`config.mk`:
```
export PLATFORM = asap7
export DESIGN_NAME = text_ram_arb
export DESIGN_NICKNAME = d
export VERILOG_FILES = /design/src/rtl/vga_pkg.sv /design/src/rtl/arb_wait_guard.sv /design/src/rtl/text_ram_arb.sv
export SDC_FILE = /design/constraint.sdc
export NUM_CORES = 1
export LEC_CHECK = 0
export BUFFER_PORTS_ARGS = -buffer_cell BUFx2_ASAP7_75t_R
export CAP_MARGIN = 15
export CELL_PAD_IN_SITES_DETAIL_PLACEMENT = 1
export CELL_PAD_IN_SITES_GLOBAL_PLACEMENT = 1
export CORE_ASPECT_RATIO = 1.5
export CORE_MARGIN = 1
export CORE_UTILIZATION = 40
export CORNER = TC
export CTS_CLUSTER_DIAMETER = 40
export DETAILED_ROUTE_END_ITERATION = 8
export PLACE_DENSITY = 0.85
export SKIP_LAST_GASP = 1
export SYNTH_ARGS = -nofsm -noshare
export SYNTH_HDL_FRONTEND = slang
export SYNTH_SLANG_ARGS = --single-unit
```
`constraint.sdc`:
```
# times in ps, capacitances in fF
create_clock -name clk -period 560 [get_ports clk]
set_clock_uncertainty 20 [all_clocks]
set_input_delay 28 -clock clk [delete_from_list [all_inputs] [get_ports clk]]
set_output_delay 28 -clock clk [all_outputs]
set_load 1 [all_outputs]
```
`src/rtl/vga_pkg.sv`:
```
// rtl/vga_pkg.sv - shared arbiter state type and default text RAM geometry
package vga_pkg;
    typedef enum logic [1:0] {
        IDLE     = 2'd0,
        GNT_DISP = 2'd1,
        GNT_HOST = 2'd2
    } arb_state_t;

    localparam int TEXT_AW = 10;
    localparam int TEXT_DW = 8;
endpackage

```
`src/rtl/arb_wait_guard.sv`:
```
// rtl/arb_wait_guard.sv - counts host losses to display and forces a host win at MAX_WAIT
module arb_wait_guard #(
    parameter int MAX_WAIT = 16
) (
    input  logic clk,
    input  logic rst_n,
    input  logic host_req,
    input  logic host_elig,
    input  logic disp_win,
    input  logic host_gnt,
    output logic force_host
);
    localparam logic [7:0] MAX_W = 8'(MAX_WAIT);

    logic [7:0] wait_cnt_q;
    logic [7:0] wait_cnt_d;

    always_comb begin
        wait_cnt_d = wait_cnt_q;
        if (!host_req || host_gnt) begin
            wait_cnt_d = 8'd0;
        end else if (host_elig && disp_win && (wait_cnt_q != MAX_W)) begin
            wait_cnt_d = wait_cnt_q + 8'd1;
        end
    end

    always_ff @(posedge clk or negedge rst_n) begin
        if (!rst_n) begin
            wait_cnt_q <= 8'd0;
        end else begin
            wait_cnt_q <= wait_cnt_d;
        end
    end

    // Depends only on the register, so the arbitration path has no loop.
    assign force_host = (wait_cnt_q == MAX_W);
endmodule

```
`src/rtl/text_ram_arb.sv`:
```
// rtl/text_ram_arb.sv - display/host arbiter for a single-port text RAM
// Optional TEXT_RAM_ARB_STATS_EN adds conflict_cnt and forced_cnt outputs.
module text_ram_arb
    import vga_pkg::*;
#(
    parameter int AW       = TEXT_AW,
    parameter int DW       = TEXT_DW,
    parameter int MAX_WAIT = 16
) (
    input  logic          clk,
    input  logic          rst_n,
    input  logic          disp_req,
    input  logic [AW-1:0] disp_addr,
    output logic          disp_ack,
    output logic          disp_vld,
    output logic [DW-1:0] disp_data,
    input  logic          host_req,
    input  logic          host_we,
    input  logic [AW-1:0] host_addr,
    input  logic [DW-1:0] host_wdata,
    output logic          host_ack,
    output logic          host_rvld,
    output logic [DW-1:0] host_rdata,
    output logic          ram_en,
    output logic          ram_we,
    output logic [AW-1:0] ram_addr,
    output logic [DW-1:0] ram_wdata,
    input  logic [DW-1:0] ram_rdata
`ifdef TEXT_RAM_ARB_STATS_EN
    ,
    output logic [15:0]   conflict_cnt,
    output logic [7:0]    forced_cnt
`endif
);
    arb_state_t    state_q, state_d;
    logic          disp_elig, host_elig, force_host;
    logic          disp_ack_q, host_ack_q, disp_vld_q, host_rvld_q;
    logic          ram_en_q, ram_we_q;
    logic [AW-1:0] ram_addr_q;
    logic [DW-1:0] ram_wdata_q;

    // A requester's inputs are stale during its own ack cycle.
    assign disp_elig = disp_req && (state_q != GNT_DISP);
    assign host_elig = host_req && (state_q != GNT_HOST);

    always_comb begin
        state_d = IDLE;
        if (disp_elig && host_elig && force_host) begin
            state_d = GNT_HOST;
        end else if (disp_elig) begin
            state_d = GNT_DISP;
        end else if (host_elig) begin
            state_d = GNT_HOST;
        end
    end

    arb_wait_guard #(.MAX_WAIT(MAX_WAIT)) u_guard (
        .clk        (clk),
        .rst_n      (rst_n),
        .host_req   (host_req),
        .host_elig  (host_elig),
        .disp_win   (state_d == GNT_DISP),
        .host_gnt   (state_d == GNT_HOST),
        .force_host (force_host)
    );

    always_ff @(posedge clk or negedge rst_n) begin
        if (!rst_n) begin
            state_q     <= IDLE;
            disp_ack_q  <= 1'b0;
            host_ack_q  <= 1'b0;
            disp_vld_q  <= 1'b0;
            host_rvld_q <= 1'b0;
            ram_en_q    <= 1'b0;
            ram_we_q    <= 1'b0;
            ram_addr_q  <= '0;
            ram_wdata_q <= '0;
        end else begin
            state_q     <= state_d;
            disp_ack_q  <= (state_d == GNT_DISP);
            host_ack_q  <= (state_d == GNT_HOST);
            ram_en_q    <= (state_d != IDLE);
            disp_vld_q  <= (state_q == GNT_DISP);
            host_rvld_q <= (state_q == GNT_HOST) && !ram_we_q;
            case (state_d)
                GNT_DISP: begin
                    ram_we_q   <= 1'b0;
                    ram_addr_q <= disp_addr;
                end
                GNT_HOST: begin
                    ram_we_q    <= host_we;
                    ram_addr_q  <= host_addr;
                    ram_wdata_q <= host_wdata;
                end
                default: ram_we_q <= 1'b0;
            endcase
        end
    end

    assign disp_ack   = disp_ack_q;
    assign host_ack   = host_ack_q;
    assign disp_vld   = disp_vld_q;
    assign host_rvld  = host_rvld_q;
    assign ram_en     = ram_en_q;
    assign ram_we     = ram_we_q;
    assign ram_addr   = ram_addr_q;
    assign ram_wdata  = ram_wdata_q;
    // Gated so the data outputs also read 0 while in reset.
    assign disp_data  = disp_vld_q  ? ram_rdata : '0;
    assign host_rdata = host_rvld_q ? ram_rdata : '0;

`ifdef TEXT_RAM_ARB_STATS_EN
    logic [15:0] conflict_cnt_q;
    logic [7:0]  forced_cnt_q;

    always_ff @(posedge clk or negedge rst_n) begin
        if (!rst_n) begin
            conflict_cnt_q <= 16'd0;
            forced_cnt_q   <= 8'd0;
        end else begin
            if (disp_elig && host_elig && (conflict_cnt_q != 16'hFFFF)) begin
                conflict_cnt_q <= conflict_cnt_q + 16'd1;
            end
            if (disp_elig && host_elig && force_host && (forced_cnt_q != 8'hFF)) begin
                forced_cnt_q <= forced_cnt_q + 8'd1;
            end
        end
    end

    assign conflict_cnt = conflict_cnt_q;
    assign forced_cnt   = forced_cnt_q;
`endif
endmodule

```
==> results.md, run 1 <==
* Switch share at 0.3310
* Register area share after synthesis at 0.5107
* Area of the multi-input gates at 9.521 µm²
* Num CTS Buffers at 5
* Critical-path top delay cell: DFFASRHQNx1
* Total wire length at 599 µm
* Launch point of the critical path: host_ack$_DFF_PN0_
* Worst skew pair latency at 53 ps
* Final setup TNS at 0 ps
* Power, Total at 160.7 µW
* Layout fillers at 473
* Clk slew on worst S/H paths at 33 ps
* Number of warnings issued by yosys at 1
* Setup CP Type: reg -> reg
* HP Class: in -> async
* Worst path top cell family by delay: compound AO/OA/AOI/OAI gates
* CP Depth at 5
* Largest area contributor in the netlist: DFFASRHQNx1
* Final Max Slew Viols at 0
* Final ANT Viol Nets at 0
* Io pins at 81
* Area contributors post-synth: DFFASRHQNx1, AND2x2, OR3x1
* First-pass GRT wire length at 990 µm
* CP Launch Type: flop
* FF+latch area at 12.13 µm²
* Post-synth top area share at 0.5107
* Distinct cell type count after synthesis at 24
* Power Internal at 107.5 µW
* CTS tree: done
* Reg2reg path depth at 5
* Clk pwr share at 0.266
* Final hold vios at 0
* Seq pwr share at 0.409
* Die area at 94.82 µm²
* Synth Register Bits at 32
* RSZ-0062 raised after global routing: no
* HPWL after DPL at 452.5 µm
* Vias in the first global route at 2160
* Final Cycle Share at 0.6482
* Bufs and invs on worst path at 2
* Htree depth at 2
* Peak VDD IR at 1.107 mV
* Worst-Margin Slew at 138.3 ps
* Cell Area, Synth at 23.75 µm²
* DRC viols at 0
* N_diodes at 0
* Avg WL per Cell at 1.628 µm
* Combinational power share at 0.325
* 1st-iter DRT viols at 39
* Syn Area/Cell at 0.1422 µm²
* Initial Utilization at 0.4130
* Port-buffer cells at 80
* Fin nets at 340
* DIE WIDTH at 8.291 µm
* Via density per instance at 5.438
* Routed via count at 2001
* Post-synthesis cell count at 167
* Longest Clk Path Bufs at 2
* Crit-path max FO at 21
* Clk sinks at 32
* Crit. End Element: flop
* Initial DRT Pass Iterations at 3
* CTS resizes at 0
* CP peak stage delay at 80 ps
* Fmax at 2755 MHz
* Relative slew slack at 0.5678
* Root Driver: BUFx2
* P_leak at 0.02422 µW
* # setup viols final at 0
* Largest net degree at the start of global routing at 33
* Status: finished, final reports clean
* Post-CTS Setup Bufs at 0
* Crit path cell chain: INVx2 > AND2x2 > AO22x1 > INVx1 > OA211x2
* Tot GR Track Use at 0.08063
* P_sw at 53.19 µW
* FF-to-FF Start: host_ack$_DFF_PN0_
* Gpl congestion at 0.5077
* GR Overflow Total at 0
* Synth-to-Final Area Change at 45.49%
* Max cap viols at 0
* Fin crit period at 363.0 ps
* Die height at 11.44 µm
* FP Rows at 34
* Core area at 57.50 µm²
* Power Density at 4651 nW/µm²
* Required time worst endpoint at 586 ps
* Layout cell share with drive strength beyond 1 at 0.5233
* CP arrival at 389 ps
[through the flow]
step	worst slack, ps	util	cells	hold slack [ps]	area (µm²)
2_1_floorplan	248.2	-	198	-13.16	25.11
3_3_place_gp	214.5	0.5616	339	32.08	32.29
3_5_place_dp	209.1	0.5616	339	32.46	32.29
4_1_cts	200.2	0.5971	365	0.1849	34.34
5_1_grt	182.9	0.6009	368	0.6580	34.55
6_report	197.0	0.6009	368	4.010	34.55
[worst register-to-register path, stage by stage, from the launching register on]
cell and delay [ps]:
DFFASRHQNx1 80, INVx2 22, AND2x2 31, AO22x1 79, INVx1 72, OA211x2 53
[power groups by stage]
stage | logic (µW) | registers (µW) | clock network (µW)
final | 52.2 | 65.7 | 42.8
after global routing | 55.4 | 66.1 | 45.2
after CTS | 52.1 | 65.6 | 43.3
after detailed placement | 49.7 | 67.4 | 0
after global placement | 49.2 | 67.1 | 0
after floorplan | 30.8 | 66.8 | 0
[worst paths after layout]
path	endpoint	slack [ps]
setup reg to reg	ram_addr[8]$_DFFE_PN0P_	197
setup / recovery	ram_addr[8]$_DFFE_PN0P_	197
hold / removal	ram_addr[6]$_DFFE_PN0P_	4
max in group asynchronous	ram_wdata[0]$_DFFE_PN0P_	479
min in group clk	ram_wdata[6]$_DFFE_PN0P_	5
hold reg to reg	host_rvld$_DFF_PN0_	38
[timing repair]
item	in CTS	in global routing
setup endpoints to repair	0	0
hold buffers	18	3
endpoints found under the hold margin	50	3
[logic make-up (layout without fill, tap and decap cells)]
family                    count (synthesis)  in the layout  share of synthesized area
and+or+nand+nor                          63             63                     0.2376
buffers and inverters                    38            140                    0.08656
DFF                                      32             32                     0.5107
AOI/OAI and AO/OA                        29             29                     0.1363
xor gates and xnor gates                  4              4                    0.02701
other                                     1             32                   0.001842
[per-layer routing]
metal | part of all wire | wire [µm] | global-route usage
M2 | 0.33 | 197 | 0.1487
M3 | 0.52 | 309 | 0.1747
M4 | 0.10 | 60 | 0.02833
M5 | 0.052 | 31 | 0.04114
M6 | 0 | 0 | 0
M7 | 0 | 0 | 0
[cell usage after synthesis (all sizes together)]
cell type,number
AND2,26
AND3,5
AND4,4
AND5,1
AO21,8
AO22,1
AO31,1
AOI21,2
BUF,8
DFFASRHQN,32
INV,30
OA21,3
OA211,10
OAI21,4
OR2,1
OR3,24
OR4,1
OR5,1
TIEHI,1
XOR2,4
[cells in the final DEF (no fill, tap or decap)]
master,synthesis,layout
OR4x1,1,1
AO31x2,1,1
BUFx3,1,1
INVx1,28,28
XOR2x2,4,4
OAI21x1,4,4
INVx2,2,2
OA21x2,3,3
AND3x1,5,5
AND5x1,1,1
DFFASRHQNx1,32,32
BUFx2,5,106
AND2x2,26,26
OR3x1,24,24
OR5x1,1,1
TIEHIx1,1,32
AO22x1,1,1
OA211x2,10,10
OR2x2,1,1
BUFx10,0,1
AND4x1,4,4
INVx3,0,1
INVx4,0,1
AO21x1,8,8
AOI21x1,2,2
[state kept, by name (all words and copies together) (netlist names)]
register / count
disp_ack: 1
disp_vld: 1
host_ack: 1
host_rvld: 1
ram_addr: 10
ram_en: 1
ram_wdata: 8
ram_we: 1
u_guard.wait_cnt_q: 8
[cell type report]
| type | count | area share |
|---|---|---|
| multi-input cells | 96 | 0.2755 |
| clock inverters | 2 | 0.004641 |
| flip-flops and latches | 32 | 0.3511 |
| well taps | 68 | 0.05738 |
| inverters | 30 | 0.03882 |
| clock buffers | 6 | 0.01646 |
| repair buffers | 102 | 0.2156 |
| tie cells | 32 | 0.04051 |
Power figures use the tool's default switching activity.
==> run 2: changes to the inputs <==
--- a/config.mk
+++ b/config.mk
@@ -11,11 +11,11 @@
 export CELL_PAD_IN_SITES_GLOBAL_PLACEMENT = 1
 export CORE_ASPECT_RATIO = 1.5
 export CORE_MARGIN = 1
-export CORE_UTILIZATION = 40
+export CORE_UTILIZATION = 37
 export CORNER = TC
 export CTS_CLUSTER_DIAMETER = 40
 export DETAILED_ROUTE_END_ITERATION = 8
-export PLACE_DENSITY = 0.85
+export PLACE_DENSITY = 0.79
 export SKIP_LAST_GASP = 1
 export SYNTH_ARGS = -nofsm -noshare
 export SYNTH_HDL_FRONTEND = slang
==> constraint.sdc (replaced) <==
# times in ps, capacitances in fF
create_clock -name clk -period 350 [get_ports clk]
set_clock_uncertainty 20 [all_clocks]
set_input_delay 17.5 -clock clk [delete_from_list [all_inputs] [get_ports clk]]
set_output_delay 17.5 -clock clk [all_outputs]
set_load 1 [all_outputs]
==> results.md, run 2 (synthesis results as in run 1) <==
* CTS tree: done
* FP Rows at 36
* Initial Utilization at 0.3771
* Crit-path max FO at 12
* Via density per instance at 5.373
* Final setup TNS at 0 ps
* Clk slew on worst S/H paths at 30 ps
* Fin cells at 402
* Initial DRT Pass Iterations at 2
* RSZ-0062 raised after global routing: no
* Final hold vios at 0
* Final ANT Viol Nets at 0
* Max cap viols at 0
* Area of the multi-input gates at 9.521 µm²
* Die height at 11.81 µm
* Largest net degree at the start of global routing at 33
* Total wire length at 645 µm
* Routed via count at 2160
* M3 GRT Util at 0.1917
* Top Usage Layer GRT: M3
* Hold slack at 8.000 ps
* Avg WL per Cell at 1.604 µm
* Fmax at 2975 MHz
* Crit. End Element: flop
* HPWL after DPL at 461.2 µm
* Io pins at 81
* Num CTS Buffers at 5
* Root Driver: BUFx2
* Fin crit period at 336.2 ps
* Power, Total at 268.8 µW
* Longest Clk Path Bufs at 2
* Fin nets at 371
* Layout cell share with drive strength beyond 1 at 0.5697
* Crit path cell chain: INVx2 > AO21x1 > AO22x1 > BUFx6f > OR3x1 > OA211x2 > BUFx2
* Layout fillers at 511
* Final Max Slew Viols at 0
* Core area at 62.99 µm²
* Relative slew slack at 0.5602
* Synth-to-Final Area Change at 55.98%
* CP arrival at 361 ps
* Die area at 100.9 µm²
* N_diodes at 0
* Setup CP Type: reg -> reg
* 1st-iter DRT viols at 11
* Htree depth at 2
* Tot GR Track Use at 0.08198
* Worst-Margin Slew at 140.7 ps
* Number of flip-flops in the largest register at 10
* Worst path top cell family by delay: compound AO/OA/AOI/OAI gates
* Worst skew pair latency at 50 ps
* Most frequent cells in the layout: BUFx2, DFFASRHQNx1, TIEHIx1
* Peak VDD IR at 1.421 mV
* First-pass GRT wire length at 1029 µm
* HP Class: in -> reg
* Most common cell after layout, fill and taps aside: BUFx2
* M2 GRT Util at 0.1457
* Critical-path top delay cell: DFFASRHQNx1
* DRC viols at 0
* FF+latch area at 12.13 µm²
* Status: finished, final reports clean
* Gpl congestion at 0.4971
* CP Launch Type: flop
* P_leak at 0.02677 µW
* Power Density at 7256 nW/µm²
* Vias in the first global route at 2253
* Final Cycle Share at 0.9605
* GR Overflow Total at 0
* # setup viols final at 0
* Required time worst endpoint at 375 ps
* M4 usage at 0.02655
* DP Cell Count at 346
* Bufs and invs on worst path at 3
* DIE WIDTH at 8.541 µm
* Clk sinks at 32
* CP peak stage delay at 78 ps
* Port-buffer cells at 80
==> run 2: worst reg2reg max path, stage by stage (launching register included) <==
cell         delay [ps]
DFFASRHQNx1          78
INVx2                20
AO21x1               31
AO22x1               56
BUFx6f               38
OR3x1                31
OA211x2              37
BUFx2                20
==> run 2: worst paths after layout <==
kind                                    start                                 to  slack, ps  depth (start not counted)
setup / recovery           disp_ack$_DFF_PN0_            ram_addr[4]$_DFFE_PN0P_         14                          7
hold / removal                       host_req  u_guard.wait_cnt_q[0]$_DFFE_PN0P_          8                          5
setup reg to reg           disp_ack$_DFF_PN0_            ram_addr[4]$_DFFE_PN0P_         14                          7
hold reg to reg              ram_we$_DFF_PN0_                host_rvld$_DFF_PN0_         39                          1
max in group asynchronous               rst_n  u_guard.wait_cnt_q[1]$_DFFE_PN0P_        262                          4
min in group asynchronous               rst_n           ram_wdata[6]$_DFFE_PN0P_         13                          4
==> run 2: power by group <==
part	internal (µW)	switching (µW)	leakage (µW)	total [µW]
registers	99.5	5.25	0.00538	105
clock network	33.6	34.4	0.000819	68.0
logic	52.6	43.5	0.0206	96.1
==> run 2: final cells by class <==
class | instances | share of cell area
flip-flops and latches | 32 | 0.3274
inverters | 30 | 0.03660
tie cells | 32 | 0.03778
repair buffers | 133 | 0.2652
well taps | 72 | 0.05667
multi-input cells | 96 | 0.2570
clock buffers | 7 | 0.01928
==> run 2: metal layers <==
layer	part of all wire	wire length, µm
M2	0.32	204
M3	0.54	346
M4	0.093	60
M5	0.053	34
M6	0	0
M7	0	0
==> run 2: per-stage QoR <==
stage	utilization	area, µm²	worst slack [ps]
floorplan	-	25.11	38.19
global placement	0.5197	32.73	37.06
detailed placement	0.5197	32.73	31.47
CTS	0.5854	36.87	8.222
global route	0.5882	37.05	5.931
finish	0.5882	37.05	13.81
==> run 2: what timing repair did <==
action                                  in CTS  in global routing
endpoints found under the hold margin       60                  1
endpoints found under the setup margin       0                  3
setup buffers                                0                  1
hold buffers                                47                  1
gates resized for setup                      0                  1
==> run 3: changes to the inputs <==
--- a/config.mk
+++ b/config.mk
@@ -6,8 +6,8 @@
 export NUM_CORES = 1
 export LEC_CHECK = 0
 export BUFFER_PORTS_ARGS = -buffer_cell BUFx2_ASAP7_75t_R
-export CAP_MARGIN = 15
-export CELL_PAD_IN_SITES_DETAIL_PLACEMENT = 1
+export CAP_MARGIN = 20
+export CELL_PAD_IN_SITES_DETAIL_PLACEMENT = 0
 export CELL_PAD_IN_SITES_GLOBAL_PLACEMENT = 1
 export CORE_ASPECT_RATIO = 1.5
 export CORE_MARGIN = 1
==> constraint.sdc (replaced) <==
# times in ps, capacitances in fF
create_clock -name clk -period 350 [get_ports clk]
set_clock_uncertainty 20 [all_clocks]
set_input_delay 17.5 -clock clk [delete_from_list [all_inputs] [get_ports clk]]
set_output_delay 17.5 -clock clk [all_outputs]
set_load 10 [all_outputs]
==> results.md, run 3 (synthesis results as in run 1) <==
* Synth-to-Final Area Change at 55.25%
* Hold Path Cell Cnt at 5
* CTS tree: done
* Crit-path max FO at 20
* Peak VDD IR at 1.921 mV
* Post-place setup slack at 32.71 ps
* CP arrival at 354 ps
* DIE WIDTH at 8.541 µm
* Fin nets at 369
* Area of the multi-input gates at 9.521 µm²
* Worst Hold Launch: disp_req
* # setup viols final at 0
* RSZ-0062 raised after global routing: no
* FF+latch area at 12.13 µm²
* Worst R2R End: ram_addr[3]$_DFFE_PN0P_
* Most frequent cells in the layout: BUFx2, DFFASRHQNx1, TIEHIx1
* Total wire length at 554 µm
* Post-route design area at 36.87 µm²
* DRC viols at 0
* Clk sinks at 32
* Reg2reg setup slack at 9 ps
* Layout fillers at 366
* First-pass GRT wire length at 902 µm
* N_diodes at 0
* Final ANT Viol Nets at 0
* Placed cell areas at 32.73 µm²
* Layout cell share with drive strength beyond 1 at 0.5640
* P_leak at 0.02651 µW
* Fin crit period at 341.0 ps
* Longest Clk Path Bufs at 2
* 1st-iter DRT viols at 32
* Required time worst endpoint at 363 ps
* Final hold vios at 0
* Final setup TNS at 0 ps
* HPWL after DPL at 411.5 µm
* Core area at 62.99 µm²
* HP Class: in -> reg
* Avg WL per Cell at 1.385 µm
* Routed via count at 2084
* Die area at 100.9 µm²
* Power Density at 8822 nW/µm²
* Post-CTS Setup Bufs at 0
* Reg2reg path depth at 8
* GR Overflow Total at 0
* Setup CP Type: reg -> reg
* Final Max Slew Viols at 0
* Initial Utilization at 0.3771
* Clk slew on worst S/H paths at 30 ps
* Die height at 11.81 µm
* Number of flip-flops in the largest register at 10
* Largest net degree at the start of global routing at 33
* Status: finished, final reports clean
* Htree depth at 2
* Max cap viols at 0
* Num CTS Buffers at 5
* Port-buffer cells at 80
* Root Driver: BUFx2
* Worst-Margin Slew at 140.0 ps
* Initial DRT Pass Iterations at 4
* Worst Setup Slack, final at 9.047 ps
* CP Launch Type: flop
* Crit. End Element: flop
* Tot GR Track Use at 0.07143
* FP Rows at 36
* FF-to-FF Start: u_guard.wait_cnt_q[0]$_DFFE_PN0P_
* Relative slew slack at 0.5625
* Final Cycle Share at 0.9742
* Worst Hold End: disp_ack$_DFF_PN0_
* Gpl congestion at 0.4971
* Worst skew pair latency at 50 ps
* Io pins at 81
* Fmax at 2933 MHz
* Most common cell after layout, fill and taps aside: BUFx2
* Via density per instance at 5.210
* Vias in the first global route at 2129
[run 3: power breakdown]
part,total (µW),internal [µW],switching (µW)
combinational,152,53.0,99.2
sequential,105,99.5,5.32
clock,68.3,33.6,34.7
[run 3: cell type report]
type / count / area share
inverter: 30 / 0.03638
clock buffer: 7 / 0.01938
sequential: 32 / 0.3290
multi-input combinational: 96 / 0.2582
tie: 32 / 0.03796
timing repair buffer: 131 / 0.2622
tap: 72 / 0.05694
[run 3: how the worst max path moves through the flow]
stage	depth (start not counted)	slack, ps	endpoint	start
floorplan	7	36	ram_addr[0]$_DFFE_PN0P_	u_guard.wait_cnt_q[0]$_DFFE_PN0P_
global placement	7	37	ram_addr[4]$_DFFE_PN0P_	u_guard.wait_cnt_q[0]$_DFFE_PN0P_
detailed placement	7	33	ram_addr[3]$_DFFE_PN0P_	u_guard.wait_cnt_q[0]$_DFFE_PN0P_
CTS	8	10	ram_addr[3]$_DFFE_PN0P_	u_guard.wait_cnt_q[0]$_DFFE_PN0P_
global route	8	0.5	ram_addr[3]$_DFFE_PN0P_	u_guard.wait_cnt_q[0]$_DFFE_PN0P_
finish	8	9	ram_addr[3]$_DFFE_PN0P_	u_guard.wait_cnt_q[0]$_DFFE_PN0P_
[run 3: metal layers]
metal	GRT usage	wire (µm)	vias up
M7	0	0	-
M2	0.1251	167	1072
M6	0	0	0
M3	0.1550	284	140
M4	0.03512	63	36
M1	-	-	836
M5	0.03403	39	0
[run 3: critical path, stage by stage (launching register included)]
cell and delay, ps:
DFFASRHQNx1 80, AND4x1 38, AND5x1 51, OAI21x1 18, INVx1 12, BUFx3 35
OR3x1 24, OA211x2 26, BUFx2 18
[run 3: metrics by stage]
step / hold slack, ps / util / power (µW) / instances
CTS: 10.72 / 0.5854 / 326.8 / 400
floorplan: -23.66 / - / 214.0 / 198
detailed placement: 19.79 / 0.5197 / 246.8 / 346
global placement: 19.93 / 0.5197 / 246.5 / 346
finish: 11.81 / 0.5854 / 325.3 / 400
global route: 9.169 / 0.5854 / 335.9 / 400
[run 3: timing repair]
item / CTS / global route
resized for setup: 0 / 0
hold buffers: 47 / 0
hold endpoints to repair: 60 / 0
